$ cat config.mk
export PLATFORM = ihp-sg13g2
export DESIGN_NAME = game_cmd_ctrl_flat
export DESIGN_NICKNAME = d
export VERILOG_FILES = /design/src/rtl/game_cmd_if.sv /design/src/rtl/game_cmd_ctrl.sv /design/src/flat_wrapper.sv
export SDC_FILE = /design/constraint.sdc
export NUM_CORES = 1
export LEC_CHECK = 0
export ABC_AREA = 0
export BUFFER_PORTS_ARGS = -buffer_cell sg13g2_buf_4
export CORE_UTILIZATION = 30
export DETAILED_ROUTE_END_ITERATION = 10
export MAX_ROUTING_LAYER = Metal4
export PLACE_DENSITY = 0.54
export SLEW_MARGIN = 40
export SYNTH_ARGS = -nofsm -noshare
export SYNTH_HDL_FRONTEND = slang
export SYNTH_SLANG_ARGS = --single-unit
$ cat constraint.sdc
create_clock -name clk -period 2.62 [get_ports clk]
set_input_delay 0.131 -clock clk [delete_from_list [all_inputs] [get_ports clk]]
set_output_delay 0.131 -clock clk [all_outputs]
set_load 0.02 [all_outputs]
$ cat src/rtl/game_cmd_if.sv
// Button/state/command bundle between the game FSM side and the command controller.
// slave is the controller's view; master is the driver of buttons and game state.
interface game_cmd_if;
   logic       btnStart_n;
   logic       btnPause_n;
   logic       btnReset_n;
   logic [2:0] stateGame;
   logic       startGame;
   logic       pauseGame;
   logic       reset;

   modport master (
      output btnStart_n, btnPause_n, btnReset_n, stateGame,
      input  startGame, pauseGame, reset
   );

   modport slave (
      input  btnStart_n, btnPause_n, btnReset_n, stateGame,
      output startGame, pauseGame, reset
   );
endinterface

$ cat src/rtl/game_cmd_ctrl.sv
// Push-button command controller: per-button sync + debounce, then a registered
// command stage turning press events into start/reset pulses and a pause level.

module game_cmd_db #(
   parameter int DB_CYCLES = 250000,
   parameter int DB_WIDTH  = 18
) (
   input  logic clk,
   input  logic resetFSM,
   input  logic btn_n,
   output logic press
);
   localparam logic [DB_WIDTH-1:0] DB_LAST = DB_WIDTH'(DB_CYCLES - 1);

   logic [1:0]          sync;
   logic                db;
   logic [DB_WIDTH-1:0] cnt;

   // sync[1] is the only copy of the button seen by the debounce logic
   always_ff @(posedge clk or posedge resetFSM) begin
      if (resetFSM) begin
         sync  <= 2'b11;
         db    <= 1'b1;
         cnt   <= '0;
         press <= 1'b0;
      end else begin
         sync  <= {sync[0], btn_n};
         press <= 1'b0;
         if (sync[1] == db) begin
            cnt <= '0;
         end else if (cnt == DB_LAST) begin
            db    <= sync[1];
            cnt   <= '0;
            press <= ~sync[1];
         end else begin
            cnt <= cnt + DB_WIDTH'(1);
         end
      end
   end
endmodule

module game_cmd_ctrl #(
   parameter int DB_CYCLES = 250000,
   parameter int DB_WIDTH  = 18
) (
   input logic       clk,
   input logic       resetFSM,
   game_cmd_if.slave bus
);
   localparam logic [2:0] ST_PLAYING = 3'b001;
   localparam logic [2:0] ST_PAUSE   = 3'b010;

   localparam int EV_START = 0;
   localparam int EV_PAUSE = 1;
   localparam int EV_RST   = 2;

   logic [2:0] btn_n;
   logic [2:0] ev;
   logic       start_q, pause_q, reset_q;

   assign btn_n = {bus.btnReset_n, bus.btnPause_n, bus.btnStart_n};

   game_cmd_db #(
      .DB_CYCLES(DB_CYCLES),
      .DB_WIDTH (DB_WIDTH)
   ) u_db [2:0] (
      .clk     (clk),
      .resetFSM(resetFSM),
      .btn_n   (btn_n),
      .press   (ev)
   );

   // Reset wins over everything; in PLAYING a pause press outranks start.
   always_ff @(posedge clk or posedge resetFSM) begin
      if (resetFSM) begin
         start_q <= 1'b0;
         pause_q <= 1'b0;
         reset_q <= 1'b0;
      end else begin
         start_q <= 1'b0;
         reset_q <= 1'b0;
         if (ev[EV_RST]) begin
            reset_q <= 1'b1;
            pause_q <= 1'b0;
         end else begin
            case (bus.stateGame)
               ST_PLAYING: begin
                  if (ev[EV_PAUSE])      pause_q <= 1'b1;
                  else if (ev[EV_START]) start_q <= 1'b1;
               end
               ST_PAUSE: begin
                  if (ev[EV_START]) begin
                     start_q <= 1'b1;
                     pause_q <= 1'b0;
                  end else if (ev[EV_PAUSE]) begin
                     pause_q <= 1'b0;
                  end
               end
               default: begin
                  pause_q <= 1'b0;
                  start_q <= ev[EV_START];
               end
            endcase
         end
      end
   end

   assign bus.startGame = start_q;
   assign bus.pauseGame = pause_q;
   assign bus.reset     = reset_q;
endmodule

$ cat src/flat_wrapper.sv
// flat-port wrapper written by rule: the top's interface ports become plain ports
module game_cmd_ctrl_flat 
#(
   parameter int DB_CYCLES = 250000,
   parameter int DB_WIDTH  = 18
)
  (clk, resetFSM, bus_btnStart_n, bus_btnPause_n, bus_btnReset_n, bus_stateGame, bus_startGame, bus_pauseGame, bus_reset);
  game_cmd_if bus_i ();
  input logic clk;
  input logic resetFSM;
  input wire logic [$bits(bus_i.btnStart_n)-1:0] bus_btnStart_n;
  input wire logic [$bits(bus_i.btnPause_n)-1:0] bus_btnPause_n;
  input wire logic [$bits(bus_i.btnReset_n)-1:0] bus_btnReset_n;
  input wire logic [$bits(bus_i.stateGame)-1:0] bus_stateGame;
  output wire logic [$bits(bus_i.startGame)-1:0] bus_startGame;
  output wire logic [$bits(bus_i.pauseGame)-1:0] bus_pauseGame;
  output wire logic [$bits(bus_i.reset)-1:0] bus_reset;
  assign bus_i.btnStart_n = bus_btnStart_n;
  assign bus_i.btnPause_n = bus_btnPause_n;
  assign bus_i.btnReset_n = bus_btnReset_n;
  assign bus_i.stateGame = bus_stateGame;
  assign bus_startGame = bus_i.startGame;
  assign bus_pauseGame = bus_i.pauseGame;
  assign bus_reset = bus_i.reset;
  game_cmd_ctrl #(.DB_CYCLES(DB_CYCLES), .DB_WIDTH(DB_WIDTH)) u_core (.clk(clk), .resetFSM(resetFSM), .bus(bus_i));
endmodule
-- Yosys cells after proc, flatten, opt, wreduce, memory -nomap -nowiden
Index checks and enable logic that the tools add are counted.
- shift-type cells: 0
- reduce and logical (&&, ||, !) cells: 4
- add/subtract/negate cells: 3
- bitwise gates (word level): 6
- mux-type cells: 22
- div/mod/pow operators: 0
- $lt $le $gt $ge: 0
- multipliers: 0
- equal/unequal tests: 10
- operator list (kind ; count):
    two-way mux 18 bit ; 6
    adder 18 x 1 -> 18 bit, second input constant ; 3
    == test 18 bit, second input constant ; 3
    two-way mux 1 bit ; 14
    AND reduction 2 bit ; 4
    NOT 1 bit ; 6
    != test 4 bit, second input constant ; 1
    case mux 1 bit (2 select lines) ; 2
    == test 1 bit ; 3
    == test 3 x 1 -> 1 bit, second input constant ; 1
    == test 3 x 2 -> 1 bit, second input constant ; 1
    != test 3 bit, second input constant ; 1
- memory bits (read-only): 0
- memories: 0
- bits in latches: 0
- register bits after elaboration: 69
- bits in writable memories: 0

-- Longest topological paths before layout
- depth in word-level cells: 4
- depth in mapped cells: 6

-- Cells and area by module
Synthesis repeated with hierarchy kept, for this count alone.
- cells, all modules: 332
- area, all modules: 5963.9 um2
- by module, submodules not included (module ; area each (um2) ; cells an instance ; seq. area each (um2) ; instances):
    game_cmd_db ; 1906.9 ; 106 ; 1077.8 ; 3
    game_cmd_ctrl ; 243.1 ; 14 ; 147.0 ; 1

-- Worst setup path after synthesis
No wires, ideal clock.
- path kind: register to register
- start point: register u_core.u_db[2].cnt[1]
- end point: register u_core.u_db[2].cnt[16]
- arrival time: 976 ps
- cell stages (with the launch flop): 5
- required time: 2479 ps
- period minus slack after synthesis: 1117 ps
- path buffers: 0
- setup slack: 1503 ps
- cells stage by stage: dfrbpq_1 -> nand4_1 -> nor4_2 -> mux2_1 -> nor4_1
- cells in the longest elaborated chain, start to end: 3
- RTL lines (what ; RTL line ; text):
    start: declaration ; game_cmd_ctrl.sv:17 ; logic [DB_WIDTH-1:0] cnt;
    start signal: assignment ; game_cmd_ctrl.sv:36 ; cnt <= cnt + DB_WIDTH'(1);
    adder 18 x 1 -> 18 bit or == test 18 bit (tied branches) ; game_cmd_ctrl.sv:36, game_cmd_ctrl.sv:31 ;
    two-way mux 18 bit (*) ; game_cmd_ctrl.sv:31 ; end else if (cnt == DB_LAST) begin
    two-way mux 18 bit (*) ; game_cmd_ctrl.sv:29 ; if (sync[1] == db) begin
Mark *: on every way between the ends. The rest lies on a longest branch, timed or not.
A chain may end at the register's enable or synchronous reset.

-- Final worst setup path
- start point: register u_core.u_db[1].cnt[0]
- end point: register u_core.u_db[1].cnt[17]
- cells in the longest elaborated chain, start to end: 3
- RTL lines (what ; RTL line):
    start: declaration ; game_cmd_ctrl.sv:17
    start signal: assignment ; game_cmd_ctrl.sv:36
    adder 18 x 1 -> 18 bit or == test 18 bit (tied branches) ; game_cmd_ctrl.sv:36, game_cmd_ctrl.sv:31
    two-way mux 18 bit (*) ; game_cmd_ctrl.sv:31
    two-way mux 18 bit (*) ; game_cmd_ctrl.sv:29
Marked as above.

==> impl_metrics.yaml <==
timing:
  fmax_mhz: 710
  maxSlewHeadroom_pct: 83.1
  clock_skew_ps: 9.42
  rsz0062_at_grt: "no"
  drv_fanout: 1
  tightestPinTransition_ps: 424
  tns_ps: 0
  slew_viol_final: 0
  hold_viol: 0
  min_period_ps: 1410
  setup_violations: 0
  period_share_pct: 53.7
power:
  p_sw_share_pct: 14.6
  pwr-share-seq_pct: 51.9
  pwr-share-clk_pct: 46.4
  power.density_nw_per_um2: 392
  p_switching_mw: 0.408
  combPwrFrac_pct: 1.7
  leakage_nw: 831
  internal-power_mw: 2.38
  vdd_drop_max_mv: 10.9
die:
  die-width_um: 177
  die_h_um: 177
  core.rowCount: 37
  fp.dieArea_um2: 31300
  coreArea_um2: 19800
  n_tap_cell: 0
  io_pins: 11
  floorplan.initialDensity_pct: 30.5
worst_setup_path:
  critical_path_arrival_ps: 1550
  cpMaxStageDelayCell: "nand4_1"
  crit_type: "flip-flop to flip-flop"
  path_max_fanout: 8
  worstSetupStartpointType: "flip-flop"
  cp-end-kind: "flip-flop"
  cp_num_buf_inv: 0
  cp_data_required_time_ps: 2760
  crit_family: "simple AND/OR/NAND/NOR gates"
  slowest_delay_ps: 390
  cp_cell_sequence: "nand4_1 > nor4_2 > mux2_1 > nor4_1"
cts:
  clock-sinks: 69
  cts_resized: 0
  clk_pin_slew_worst_paths_ps: 30
  clock_latency_ps: 290
  cts_tree: "built"
  cts_htree_levels: 4
  cts_root_buf: "buf_8"
  numCtsBuffers: 17
  cts_buffer_depth: 2
logic_synthesis:
  yosysTopAreaCell: "dfrbpq_1"
  netlist_area_um2: 6040
  netlist_top_cells_area: "dfrbpq_1 56%, xnor2_1 6.0%, nor2_1 4.7%"
  yosysTopAreaCellShare_pct: 55.9
  yosysUniqueCellTypes: 25
  ys_ff_latch: 69
  ys_warn_count: 1
  postSynthCellCount: 329
  postSynthAreaPerCell_um2: 18.4
  synth_fp_nets: 337
  synth_seq_area_share_pct: 55.9
hold_path:
  min_path_type: "primary input to flip-flop"
detailed_routing:
  drt_wl_total_um: 8160
  wl_per_cell_um: 21.5
  wl_metal3_um: 3810
  drtIter0Drc: 96
  wirelength_metal2_um: 4280
  vias_per_cell: 6.30
  vias: 2388
  wl_metal4_um: 76
  remaining_drc_errors: 0
  dr.pass1.iters: 4
  final_antenna_net_count: 0
layout:
  nets: 378
  antenna_cells: 0
  post-route-cell-area_um2: 7120
  syn_to_final_growth_pct: 17.7
  layout_commonest_cell: "dfrbpq_1"
  final_layout_size_suffix_gt1_share_pct: 7.92
  most-common-layout-cells: "69 x dfrbpq_1, 39 x nor2_1, 31 x inv_1, 25 x xnor2_1"
  fill_cells: 1255
global_route:
  grt_pass1_wl_um: 14300
  grt_usage_pct: 5.40
  grt_max_degree: 17
  antenna_found_initial: 0
  first_global_vias: 2535
  grt-ovfl-total: 0
outcome:
  violations: "max-fanout violations"
  status: "finished, violations left"
place:
  place_hpwl_um: 5890
  gp_congestion: 0.563
  portBuffers: 10
  place_area_um2: 6240
job:
  cap_violations: 0
==> repair_timing <==
action,in CTS,in global routing
hold buffers,4,0
setup buffers,0,0
hold endpoints to repair,4,0
==> cells in the mapped netlist, drive strengths merged <==
library cell	n
and2	9
or4	4
nand4	17
xnor2	25
nand2	12
xor2	18
and4	6
buf	11
nand2b	3
a21o	1
or2	3
nor2b	5
o21ai	8
and3	2
or3	7
nor3	17
mux2	8
a21oi	10
dfrbpq	69
nor2	39
inv	20
nor4	18
nand3	17
==> through the flow <==
stage	utilization, %	instances	setup slack [ps]	hold slack, ps	total power, mW
final	35.9	379	1210	78.8	2.79
after detailed placement	31.5	347	1220	187	1.51
after CTS	35.9	379	1220	62.9	2.82
after global placement	31.5	347	1270	186	1.51
after global routing	35.9	379	1080	71.1	2.86
after floorplan	-	329	1080	182	1.49
==> final cells by class <==
class | instances | area (um^2) | area share, %
sequential | 69 | 3380 | 47.5
multi-input combinational | 229 | 2470 | 34.7
clock buffer | 17 | 749 | 10.5
timing repair buffer | 33 | 350 | 4.92
inverter | 20 | 109 | 1.53
clock inverter | 11 | 59.9 | 0.841
==> state kept, by name, summed over array words and instances (netlist names) <==
name,count
u_core.u_db.cnt,54
u_core.u_db.sync,6
u_core.u_db.db,3
u_core.u_db.press,3
u_core.bus.pauseGame,1
u_core.bus.reset,1
u_core.bus.startGame,1
==> worst reg2reg max path, delay by kind of cell, from the launching register on <==
family | cells | stage delay, ps
simple gates | 3 | 830
flops | 1 | 240
mux | 1 | 210
==> metal layers <==
layer   part of all wire [%]  track usage, %
Metal2                    52            9.55
Metal3                    47            6.36
Metal4                  0.93               0
Metal5                     0               -
==> logic make-up (layout without fill, tap and decap cells) <==
group | count (synthesis) | after routing | synth area share (%)
XOR/XNOR | 43 | 43 | 10.3
flip-flops | 69 | 69 | 55.9
AO/OA/AOI/OAI | 19 | 19 | 2.91
multiplexers | 8 | 8 | 2.40
AND/OR/NAND/NOR | 159 | 159 | 25.2
buffers and inverters | 31 | 81 | 3.24
==> power groups by stage <==
stage	Clock (mW)	Sequential, mW	Combinational [mW]
finish	1.30	1.45	0.0470
detailed placement	0	1.46	0.0443
floorplan	0	1.46	0.0270
global placement	0	1.46	0.0444
global route	1.36	1.45	0.0533
CTS	1.32	1.45	0.0485
==> path summary, 6_finish.rpt <==
path	cells after the start	from	end	slack [ps]
worst max-delay path	4	u_core.u_db[1].cnt[0]	u_core.u_db[1].cnt[17]	1210
worst min-delay path	3	bus_stateGame[1]	u_core.bus.startGame	80
worst max register to register	4	u_core.u_db[1].cnt[0]	u_core.u_db[1].cnt[17]	1210
worst min register to register	0	u_core.u_db[0].sync[0]	u_core.u_db[0].sync[1]	190
max in group asynchronous	5	resetFSM	u_core.u_db[1].sync[0]	1780
min in group asynchronous	2	resetFSM	u_core.u_db[2].cnt[1]	160
Note: power is estimated with default switching activity, not from simulation.
